--- src/rtl/nubus_pkg.sv ---
// Shared definitions for the NuBus master controller: state encoding,
// default configuration constants and the requester-index width helper.
package nubus_pkg;

  typedef enum logic [2:0] {
    ST_IDLE,
    ST_ARB,
    ST_LOCK_ATN,
    ST_START,
    ST_DATA,
    ST_NULL_ATN
  } nub_state_e;

  localparam int NUBUS_NUM_REQ    = 2;
  localparam int NUBUS_TMO_W      = 8;
  localparam int NUBUS_TMO_CYCLES = 200;

  // Index width for n requesters, never narrower than one bit.
  function automatic int sel_width(input int n);
    return (n > 1) ? $clog2(n) : 1;
  endfunction

endpackage

--- src/rtl/nubus_rr_sel.sv ---
// Round-robin requester picker: returns the first valid index found when
// searching upward (with wrap) from the start pointer.
module nubus_rr_sel
  import nubus_pkg::*;
#(
  parameter int NUM_REQ = NUBUS_NUM_REQ
) (
  input  logic [NUM_REQ-1:0]            valid,
  input  logic [sel_width(NUM_REQ)-1:0] start,
  output logic [sel_width(NUM_REQ)-1:0] idx,
  output logic                          any
);

  localparam int SEL_W = sel_width(NUM_REQ);
  localparam int PW    = SEL_W + 1;

  logic [PW-1:0] pos;

  // Walk from the farthest candidate back toward start so the nearest wins.
  always_comb begin
    idx = '0;
    any = 1'b0;
    pos = '0;
    for (int k = NUM_REQ - 1; k >= 0; k--) begin
      pos = {1'b0, start} + PW'(k);
      if (pos >= PW'(NUM_REQ)) pos = pos - PW'(NUM_REQ);
      if (valid[pos[SEL_W-1:0]]) begin
        idx = pos[SEL_W-1:0];
        any = 1'b1;
      end
    end
  end

endmodule

--- src/rtl/nubus_master_mc.sv ---
// Multi-requester NuBus master: arbitration, address/data cycles, locked
// sequences. Define NUBUS_MASTER_TIMEOUT_EN to enable the ACK-wait abort.
module nubus_master_mc
  import nubus_pkg::*;
#(
  parameter int NUM_REQ    = NUBUS_NUM_REQ,
  parameter int TMO_W      = NUBUS_TMO_W,
  parameter int TMO_CYCLES = NUBUS_TMO_CYCLES
) (
  input  logic                          nub_clkn,
  input  logic                          nub_reset,
  input  logic                          nub_rqstn,
  input  logic                          nub_startn,
  input  logic                          nub_ackn,
  input  logic                          arb_grant,
  input  logic [NUM_REQ-1:0]            req_valid,
  input  logic [NUM_REQ-1:0]            req_lock,
  output logic [NUM_REQ-1:0]            req_done,
  output logic [NUM_REQ-1:0]            req_err,
  output logic [sel_width(NUM_REQ)-1:0] req_sel,
  output logic                          arbcy,
  output logic                          adrcy,
  output logic                          dtacy,
  output logic                          owner,
  output logic                          busy,
  output logic                          locked,
  output logic                          timeout_o
);

  localparam int SEL_W = sel_width(NUM_REQ);

  if (NUM_REQ < 1 || NUM_REQ > 8 || TMO_CYCLES < 1 || TMO_CYCLES >= (1 << TMO_W)) begin : g_bad_cfg
    $error("nubus_master_mc: parameter out of range");
  end

  nub_state_e       state;
  logic             arbdn;
  logic [SEL_W-1:0] rr_ptr;
  logic [SEL_W-1:0] rr_idx;
  logic             rr_any;
  logic             bus_start;
  logic             bus_ack;
  logic             bus_rqst;
  logic             win;

  assign bus_start = ~nub_startn;
  assign bus_ack   = ~nub_ackn;
  assign bus_rqst  = ~nub_rqstn;
  assign win       = arbcy & arbdn & arb_grant &
                     ((~busy & ~bus_start) | (busy & bus_ack));

  function automatic logic [NUM_REQ-1:0] sel_onehot(input logic [SEL_W-1:0] s);
    return NUM_REQ'(1) << s;
  endfunction

  nubus_rr_sel #(.NUM_REQ(NUM_REQ)) u_rr_sel (
    .valid (req_valid),
    .start (rr_ptr),
    .idx   (rr_idx),
    .any   (rr_any)
  );

  // Foreign-transaction tracker and the one-clock arbitration delay flag.
  always_ff @(posedge nub_clkn) begin
    if (nub_reset) begin
      busy  <= 1'b0;
      arbdn <= 1'b0;
    end else begin
      busy  <= busy ? ~bus_ack : (bus_start & ~bus_ack);
      arbdn <= arbcy & ~bus_start;
    end
  end

`ifdef NUBUS_MASTER_TIMEOUT_EN
  logic [TMO_W-1:0] tmo_cnt;
`else
  assign req_err   = '0;
  assign timeout_o = 1'b0;
`endif

  always_ff @(posedge nub_clkn) begin
    if (nub_reset) begin
      state    <= ST_IDLE;
      req_sel  <= '0;
      rr_ptr   <= '0;
      req_done <= '0;
      arbcy    <= 1'b0;
      adrcy    <= 1'b0;
      dtacy    <= 1'b0;
      owner    <= 1'b0;
      locked   <= 1'b0;
`ifdef NUBUS_MASTER_TIMEOUT_EN
      req_err   <= '0;
      timeout_o <= 1'b0;
      tmo_cnt   <= '0;
`endif
    end else begin
      req_done <= '0;
`ifdef NUBUS_MASTER_TIMEOUT_EN
      req_err   <= '0;
      timeout_o <= 1'b0;
`endif
      case (state)
        ST_IDLE: begin
          if (rr_any && !bus_rqst) begin
            state   <= ST_ARB;
            arbcy   <= 1'b1;
            req_sel <= rr_idx;
            rr_ptr  <= (rr_idx == SEL_W'(NUM_REQ - 1)) ? '0 : rr_idx + 1'b1;
          end
        end
        ST_ARB: begin
          if (win) begin
            owner <= 1'b1;
            adrcy <= 1'b1;
            // A locked sequence keeps arbcy asserted until NULL_ATN ends.
            if (req_lock[req_sel]) begin
              state  <= ST_LOCK_ATN;
              locked <= 1'b1;
            end else begin
              state <= ST_START;
              arbcy <= 1'b0;
            end
          end
        end
        ST_LOCK_ATN: state <= ST_START;
        ST_START: begin
          state <= ST_DATA;
          adrcy <= 1'b0;
          dtacy <= 1'b1;
        end
        ST_DATA: begin
          if (bus_ack) begin
            dtacy    <= 1'b0;
            req_done <= sel_onehot(req_sel);
            if (locked) begin
              state <= ST_NULL_ATN;
              adrcy <= 1'b1;
            end else begin
              state <= ST_IDLE;
              owner <= 1'b0;
            end
`ifdef NUBUS_MASTER_TIMEOUT_EN
            tmo_cnt <= '0;
          end else if (tmo_cnt == TMO_W'(TMO_CYCLES - 1)) begin
            state     <= ST_IDLE;
            tmo_cnt   <= '0;
            dtacy     <= 1'b0;
            owner     <= 1'b0;
            locked    <= 1'b0;
            arbcy     <= 1'b0;
            timeout_o <= 1'b1;
            req_done  <= sel_onehot(req_sel);
            req_err   <= sel_onehot(req_sel);
          end else begin
            tmo_cnt <= tmo_cnt + 1'b1;
`endif
          end
        end
        ST_NULL_ATN: begin
          state  <= ST_IDLE;
          adrcy  <= 1'b0;
          owner  <= 1'b0;
          locked <= 1'b0;
          arbcy  <= 1'b0;
        end
        default: state <= ST_IDLE;
      endcase
    end
  end

endmodule

--- config.mk ---
export PLATFORM = ihp-sg13g2
export DESIGN_NAME = nubus_master_mc
export DESIGN_NICKNAME = d
export VERILOG_FILES = /design/src/rtl/nubus_pkg.sv /design/src/rtl/nubus_rr_sel.sv /design/src/rtl/nubus_master_mc.sv
export SDC_FILE = /design/constraint.sdc
export NUM_CORES = 1
export LEC_CHECK = 0
export ABC_AREA = 0
export BUFFER_PORTS_ARGS = -buffer_cell sg13g2_buf_4
export CAP_MARGIN = 30
export CORE_AREA = 18 18 81 84
export DETAILED_ROUTE_END_ITERATION = 12
export DIE_AREA = 0 0 99 102
export GPL_TIMING_DRIVEN = 0
export PLACE_DENSITY = 0.68
export RECOVER_POWER = 50
export SYNTH_ARGS = -nofsm -noshare
export SYNTH_HDL_FRONTEND = slang
export SYNTH_SLANG_ARGS = --single-unit
--- constraint.sdc ---
create_clock -name nub_clkn -period 0.9 [get_ports nub_clkn]
set_input_delay 0.18 -clock nub_clkn [delete_from_list [all_inputs] [get_ports nub_clkn]]
set_output_delay 0.18 -clock nub_clkn [all_outputs]
set_load 0.1 [all_outputs]
==> metrics.cfg, run 1 <==
[worst_setup_path]
cp-end-kind = flop
path_delay_family = simple AND/OR/NAND/NOR gates
crit_required_ps = 950
r2r-start = state[1]
crit_chain = buf_8 -> nand2b_2 -> nor4_2 -> buf_2 -> nor3_1 -> nor3_1
crit_path_max_fanout = 6
start_kind = flop
cpMostUsedCell = nor3_1
worstPathArrival_ps = 1010
path_buf_inv = 2
crit_path_start = state[1]
cp_slowest_cell = dfrbpq_2
worstSetupPathType = flop to flop
cp_slowest_stage_delay_ps = 210

[placement]
place_inst = 126
gp_congestion = 0.492
preCtsSetupSlack_ps = -126
port_buffers = 18
dp_hpwl_um = 2090

[synthesis]
synthesis.instances = 89
synth-xor-area-share = 0
yosys.area_share.simple = 0.289
avgSynthCellArea_um2 = 15.6
synthMuxAreaShare = 0.0130
synth_compound_area_frac = 0.137
yosysWarnings = 1
seq_area_frac_synth = 0.493
yosysUniqueCellTypes = 27
ys.flop_type = dfrbpq_1
synth-seq-cells = 14
syn_area_mm2 = 0.00139
synth_comb_area_leader = simple AND/OR/NAND/NOR gates

[floorplanning]
rows = 17
initial_core_util = 0.347
io_pins = 22
dieArea_mm2 = 0.0101
fp.dieH_um = 102
die_x_um = 99
core_mm2 = 0.00401
tap_cells = 0

[global_routing]
grt_pass1_vias = 764
grt_pass1_wl_um = 4360
antenna_found_initial = 0
overflow = 0
grt_max_degree = 9
grt_usage = 0.0398

[pwr]
netSwitchingPower_mw = 0.237
powerDensity_mw_per_mm2 = 615
finalPower_mw = 1.22
intPower_mw = 0.985
seqPwrFrac = 0.704
comb_power_share = 0.129
clkPwrFrac = 0.167
p_leak_nw = 134
p_sw_frac = 0.194
vdd_ir_drop_max_uv = 3780

[hold_path]
hold_start = nub_startn
hp-class = input port to flop

[sta]
max_slew_margin = 0.912
fin_crit_ps = 955
drv_fanout = 0
layout_setup_ws_ps = -55.3
skew_ps = 2.58
slew_violations = 0
tns_ps = -156
worst_pin_slew_ps = 220
post-route-period-util = 1.06
rsz0062_at_grt = yes
hold_violations = 0
fmax_mhz = 1050
setup_viol = 4

[routing]
drt-pass1-iter-count = 4
routed_wl_um = 2920
wl_per_cell_um = 20.3
vias = 759
drt_iter0_drc = 91
drc = 0
ant_nets = 0
via_per_inst = 5.27

[cells_and_area]
utilization = 0.496
syn_to_final_growth_pct = 42.9
final_cell_mix = buf_1 (19), tiehi (14), buf_4 (14), buf_2 (11), nor2_1 (9)
antennaDiodeCount = 0
drive_gt1_frac = 0.313
fin_nets = 155
instances_no_fill = 144
final_common_cell = buf_1

[outcome]
status = finished, violations left
violations = negative setup slack

[clock_tree]
cts_max_path_buffers = 2
cts_tree = done
clkLatencyLatePin_ps = 180
cts-root-buf = buf_2
htreeDepth = 1
cts_sinks = 14
cts_buffers = 3
clkTransAtPathRegs_ps = 80

[job]
cap_violations = 0

## what timing repair did
action,4_1_cts,5_1_grt
gates resized for setup,6,9
pin swaps,6,7
endpoints found under the hold margin,0,0
hold buffers,0,0
setup buffers,3,11
setup endpoints to repair,11,11
## through the flow
step           instance area (um^2)  hold slack (ps)
2_1_floorplan                  1510              236
3_3_place_gp                   1770              279
3_5_place_dp                   1800              279
4_1_cts                        1880              132
5_1_grt                        1990              140
6_report                       1990              151
## worst register-to-register path, delay by kind of cell, from the launching register on
family | cells | stage delay [ps]
and+or+nand+nor | 4 | 400
buffers and inverters | 2 | 210
DFF | 1 | 210
## power by group through the flow
stage                     logic (mW)  registers, mW  clock network [mW]
after floorplan               0.0757          0.904                   0
after global placement         0.146          0.880                   0
after detailed placement       0.151          0.880                   0
after CTS                      0.154          0.860               0.209
after global routing           0.169          0.859               0.229
final                          0.157          0.861               0.204
## layer usage
metal   up-vias  wire length [um]  track usage
Metal1      403                 -            -
Metal2      327              1620       0.0997
Metal3       29              1140       0.0632
Metal4        0               154            0
Metal5        -                 0            0
## final timing paths
path              cells past startpoint           to  slack, ps
setup / recovery                      6        adrcy        -60
hold reg to reg                       1  req_done[0]        300
hold / removal                        3        arbdn        150
setup reg to reg                      6        adrcy        -60
## sequential cells by signal, indices dropped and copies added, names as in the netlist
| register | cells |
|---|---|
| req_sel | 1 |
| state | 3 |
| dtacy | 1 |
| arbcy | 1 |
| adrcy | 1 |
| busy | 1 |
| arbdn | 1 |
| owner | 1 |
| locked | 1 |
| rr_ptr | 1 |
| req_done | 2 |
## cell usage after synthesis (all sizes together) (2+ instances only)
library cell,n,share of area
dfrbpq,14,0.49
inv,6,0.023
nor2,10,0.052
nand2,2,0.010
nand2b,4,0.030
o21ai,7,0.046
buf,6,0.034
nor2b,6,0.042
nor4,3,0.039
nor3,9,0.064
a21o,3,0.027
a21oi,7,0.046
and2,3,0.020
## cell type report
| class | count | area (um^2) |
|---|---|---|
| fill | 258 | 2020 |
| multi-input combinational | 61 | 646 |
| sequential | 14 | 699 |
| timing repair buffer | 36 | 406 |
| clock buffer | 4 | 34.5 |
| buffer | 6 | 47.2 |
| tie | 17 | 123 |
| inverter | 6 | 32.7 |
## logic make-up after synthesis
group,Yosys count
AND/OR/NAND/NOR,41
AO/OA/AOI/OAI,19
flip-flops,14
buffers and inverters,12
other,2
multiplexers,1
(Power assumes the default switching activity.)
==> inputs of run 2 (changes only) <==
- MAX_ROUTING_LAYER: not set -> Metal4
==> metrics.cfg, run 2 (synthesis results as in run 1) <==
[global_routing]
grt_max_degree = 9  ; unchanged
grt_pass1_vias = 764  ; unchanged
overflow = 0  ; unchanged
antenna_found_initial = 0  ; unchanged
grt_pass1_wl_um = 4380  ; +0.48%
grt_usage = 0.0550  ; +0.0152

[placement]
place_inst = 126  ; unchanged
placed_area_mm2 = 0.00180  ; unchanged
port_buffers = 18  ; unchanged
dp_hpwl_um = 2090  ; unchanged
gp_congestion = 0.610  ; +24%

[sta]
worst_pin_slew_ps = 220  ; -0.00477 ps
drv_fanout = 0  ; unchanged
fmax_mhz = 1050  ; +0.15%
max_slew_margin = 0.912  ; about the same
skew_ps = 2.42  ; -0.153 ps
rsz0062_at_grt = yes
hold_violations = 0  ; unchanged
slew_violations = 0  ; unchanged
fin_crit_ps = 954  ; -1.44 ps
post-route-period-util = 1.06  ; -0.00159
setup_viol = 4  ; unchanged
layout_setup_ws_ps = -53.8  ; +1.44 ps

[pwr]
powerDensity_mw_per_mm2 = 614  ; about the same
vdd_ir_drop_max_uv = 3780  ; +0.14%
p_leak_nw = 134  ; unchanged

[clock_tree]
cts-root-buf = buf_2
cts_max_path_buffers = 2  ; unchanged
cts_hold_buf = 0  ; unchanged
cts_tree = done
cts_buffers = 3  ; unchanged
htreeDepth = 1  ; unchanged
cts_sinks = 14  ; unchanged
clkTransAtPathRegs_ps = 80  ; about the same
clkLatencyLatePin_ps = 180  ; about the same

[routing]
drc = 0  ; unchanged
routed_wl_um = 2940  ; +0.68%
vias = 754  ; -0.66%
drt_iter0_drc = 61  ; -33%
wl_per_cell_um = 20.4  ; +0.68%
ant_nets = 0  ; unchanged
via_per_inst = 5.24  ; -0.66%
drt-pass1-iter-count = 4  ; unchanged

[floorplanning]
io_pins = 22  ; unchanged
fp.dieH_um = 102  ; unchanged
tap_cells = 0  ; unchanged
core_mm2 = 0.00401  ; unchanged
rows = 17  ; unchanged
dieArea_mm2 = 0.0101  ; unchanged
initial_core_util = 0.347  ; unchanged
die_x_um = 99  ; unchanged

[worst_setup_path]
crit_chain = buf_8 -> nand2b_2 -> nor4_2 -> buf_2 -> nor3_1 -> nor3_1
cp_slowest_stage_delay_ps = 210  ; about the same
cp-end-kind = flop
start_kind = flop
cp_slowest_cell = dfrbpq_2
crit_path_max_fanout = 6  ; unchanged
r2r_slack_ps = -50  ; about the same
crit_required_ps = 950  ; about the same
worstPathArrival_ps = 1000  ; about the same
cpMostUsedCell = nor3_1
worstSetupPathType = flop to flop

[cells_and_area]
final_area_mm2 = 0.00199  ; unchanged
largest_register_ffs = 3  ; unchanged
syn_to_final_growth_pct = 42.9  ; unchanged
final_cell_mix = buf_1 (19), tiehi (14), buf_4 (14), buf_2 (11), nor2_1 (9)
final_common_cell = buf_1
fin_nets = 155  ; unchanged
antennaDiodeCount = 0  ; unchanged
instances_no_fill = 144  ; unchanged
regMostFlops = state
drive_gt1_frac = 0.313  ; unchanged
top_regs = state (3), req_done (2)

[hold_path]
hp-class = input port to flop

[outcome]
violations = negative setup slack
status = finished, violations left

[job]
cap_violations = 0  ; unchanged

-- run 2: worst paths after layout --
check	endpoint	cells after the start	startpoint
hold / removal	arbdn	3	nub_startn
setup / recovery	adrcy	6	state[1]
hold reg to reg	req_done[0]	1	req_sel
setup reg to reg	adrcy	6	state[1]
-- run 2: final cells by class --
class	count	area [um^2]
Fill cell	258	2020
Sequential cell	14	699
Multi-Input combinational cell	61	646
Timing Repair Buffer	36	406
Tie cell	17	123
Buffer	6	47.2
Clock buffer	4	34.5
Inverter	6	32.7
-- run 2: worst max-delay path, delay by kind of cell (launching register included) --
kind | cells | cell delay, ps
buf+inv | 2 | 210
flops | 1 | 210
simple gates | 4 | 400
-- run 2: layer usage --
| layer | share of wire | track usage | vias up | wire (um) |
|---|---|---|---|---|
| Metal1 | - | - | 403 | - |
| Metal2 | 0.57 | 0.0997 | 327 | 1670 |
| Metal3 | 0.38 | 0.0632 | 24 | 1130 |
| Metal4 | 0.049 | 0 | 0 | 143 |
| Metal5 | 0 | - | - | 0 |
-- run 2: metrics by stage --
step / hold WS (ps) / setup TNS [ps] / power, mW / utilization / setup WS [ps]
global placement: 279 / -151 / 1.03 / 0.442 / -61.1
floorplan: 236 / -183 / 0.980 / - / -58.5
global route: 140 / -688 / 1.26 / 0.496 / -117
detailed placement: 279 / -542 / 1.03 / 0.449 / -126
CTS: 132 / -36.1 / 1.22 / 0.468 / -17.1
finish: 152 / -159 / 1.22 / 0.496 / -53.8
-- run 2: where the power goes --
group          switching [mW]  total, mW  internal, mW
logic                   0.106      0.158        0.0518
clock network           0.123      0.203        0.0795
registers             0.00719      0.861         0.854
-- run 2: repair_timing --
action / CTS / global route
setup buffers: 3 / 11
pin swaps: 6 / 7
endpoints found under the setup margin: 11 / 11
gates resized for setup: 6 / 9
==> inputs of run 3 (changes only) <==
- CORE_AREA: 18 18 81 84 -> not set
- CORE_MARGIN: not set -> 18
- CORE_UTILIZATION: not set -> 30
- CTS_CLUSTER_SIZE: not set -> 8
- DIE_AREA: 0 0 99 102 -> not set
- PLACE_DENSITY: 0.68 -> 0.6
==> metrics.cfg, run 3 (synthesis results as in run 1) <==
[pwr]
comb_power_share = 0.141  ; +0.012
p_leak_nw = 154  ; +15%
intPower_mw = 1.00  ; +1.6%
powerDensity_mw_per_mm2 = 615  ; about the same
p_sw_frac = 0.196  ; +0.00259
finalPower_mw = 1.24  ; +1.9%
clkPwrFrac = 0.167  ; about the same
vdd_ir_drop_max_uv = 2460  ; -35%
seqPwrFrac = 0.692  ; -0.013
netSwitchingPower_mw = 0.244  ; +3.3%

[placement]
place_inst = 126  ; unchanged
gp_congestion = 0.607  ; -0.61%
dp_hpwl_um = 2170  ; +3.7%
port_buffers = 18  ; unchanged

[worst_setup_path]
r2r-start = state[0]
worstSetupPathType = flop to flop
cp-end-kind = flop
start_kind = flop
cp_slowest_stage_delay_ps = 220  ; about the same
crit_chain = buf_8 -> buf_16 -> nor4_2 -> nand2b_1 -> a21oi_2
r2r_end = req_sel
cp_slowest_cell = dfrbpq_2
r2r_slack_ps = 40  ; +90 ps
crit_required_ps = 970  ; +20 ps
worstPathArrival_ps = 930  ; -70 ps
reg2regPathDepth = 5  ; -1
crit_path_max_fanout = 8  ; +2

[routing]
drc = 0  ; unchanged
ant_nets = 0  ; unchanged
dr_wl_metal4_um = 89  ; -38%
via_per_inst = 5.04  ; -3.7%
drt_iter0_drc = 52  ; -15%
routed_wl_um = 2860  ; -2.8%
vias = 706  ; -6.4%
wl_per_cell_um = 20.4  ; about the same
drt-metal2-wl_um = 1530  ; -8.5%
drt-pass1-iter-count = 4  ; unchanged
wl_metal3_um = 1240  ; +9.9%

[clock_tree]
cts_tree = done
htreeDepth = 1  ; unchanged
cts_hold_buf = 0  ; unchanged
cts_buffers = 3  ; unchanged
cts_sinks = 14  ; unchanged
clkTransAtPathRegs_ps = 80  ; about the same
cts_max_path_buffers = 2  ; unchanged
clkLatencyLatePin_ps = 180  ; about the same
cts-root-buf = buf_2

[cells_and_area]
antennaDiodeCount = 0  ; unchanged
instances_no_fill = 140  ; -2.8%
regMostFlops = state
largest_register_ffs = 3  ; unchanged
final_cell_mix = buf_1 (17), tiehi (14), buf_4 (12), buf_2 (9)
syn_to_final_growth_pct = 45.5
drive_gt1_frac = 0.329  ; +0.0161
final_common_cell = buf_1
fin_nets = 151  ; -2.6%
top_regs = state (3), req_done (2)

[sta]
hold_violations = 0  ; unchanged
max_slew_margin = 0.913  ; +0.00101
fmax_mhz = 1160  ; +11%
setup_viol = 0  ; -4
slew_violations = 0  ; unchanged
skew_ps = 0.894  ; -1.53 ps
fin_crit_ps = 860  ; -93.9 ps
rsz0062_at_grt = yes
post-route-period-util = 0.955  ; -0.104
hold_ws_ps = 149  ; -2.57 ps
worst_pin_slew_ps = 217  ; -2.53 ps
drv_fanout = 0  ; unchanged
tns_ps = 0  ; +159 ps

[floorplanning]
tap_cells = 0  ; unchanged
io_pins = 22  ; unchanged
dieArea_mm2 = 0.0108  ; +7.3%
initial_core_util = 0.320  ; -0.0271
fp.dieH_um = 104  ; +2.1%
die_x_um = 104  ; +5.2%
rows = 17  ; unchanged
core_mm2 = 0.00435  ; +8.5%

[global_routing]
grt_pass1_vias = 756  ; -1.0%
antenna_found_initial = 0  ; unchanged
grt_usage = 0.0544  ; -0.000598
overflow = 0  ; unchanged
grt_pass1_wl_um = 4620  ; +5.3%
grt_max_degree = 9  ; unchanged

[hold_path]
hp-class = input port to flop
hold_depth = 3  ; unchanged
hold_end = arbdn
hold_start = nub_startn

[outcome]
status = finished clean

[job]
cap_violations = 0  ; unchanged

run 3: worst max-delay path: cells and delay by family (launching register included):
kind | cells | cell delay [ps]
compound gates | 1 | 50
buf+inv | 2 | 150
flops | 1 | 220
simple gates | 2 | 320
run 3: final cells by class:
cell class / count / area [um^2]
multi-input combinational: 61 / 651
tie: 17 / 123
inverter: 6 / 32.7
clock buffer: 4 / 34.5
buffer: 6 / 76.2
timing repair buffer: 32 / 406
sequential: 14 / 700
fill: 280 / 2320
run 3: stage by stage:
step	util	worst slack [ps]	area, um^2
after floorplan	-	-58.5	1510
after global routing	0.466	-25.5	2020
after global placement	0.407	-81.5	1770
final	0.466	40.1	2020
after CTS	0.442	4.98	1920
after detailed placement	0.414	-132	1800
run 3: timing repair:
item                       CTS  global route
setup endpoints to repair   11            10
setup buffers                5             6
pin swaps                    4             8
resized for setup           11            12
cloned                       0             0
run 3: power groups by stage:
stage / Combinational [mW] / Clock (mW) / Sequential, mW
floorplan: 0.0757 / 0 / 0.904
global placement: 0.147 / 0 / 0.880
detailed placement: 0.151 / 0 / 0.880
CTS: 0.154 / 0.218 / 0.861
global route: 0.191 / 0.238 / 0.859
finish: 0.176 / 0.207 / 0.862
run 3: metal layers:
layer | vias up | track usage | part of all wire
Metal1 | 397 | - | -
Metal2 | 293 | 0.0969 | 0.54
Metal3 | 16 | 0.0623 | 0.43
Metal4 | 0 | 0.00136 | 0.031
Metal5 | - | - | 0
run 3: worst max path at each step:
stage,start,to,slack (ps),cells past startpoint
floorplan,arbcy,locked,-60,4
global placement,state[1],locked,-80,4
detailed placement,state[1],locked,-130,5
CTS,state[1],state[1],5,6
global route,state[0],rr_ptr,-30,5
finish,state[0],req_sel,40,5
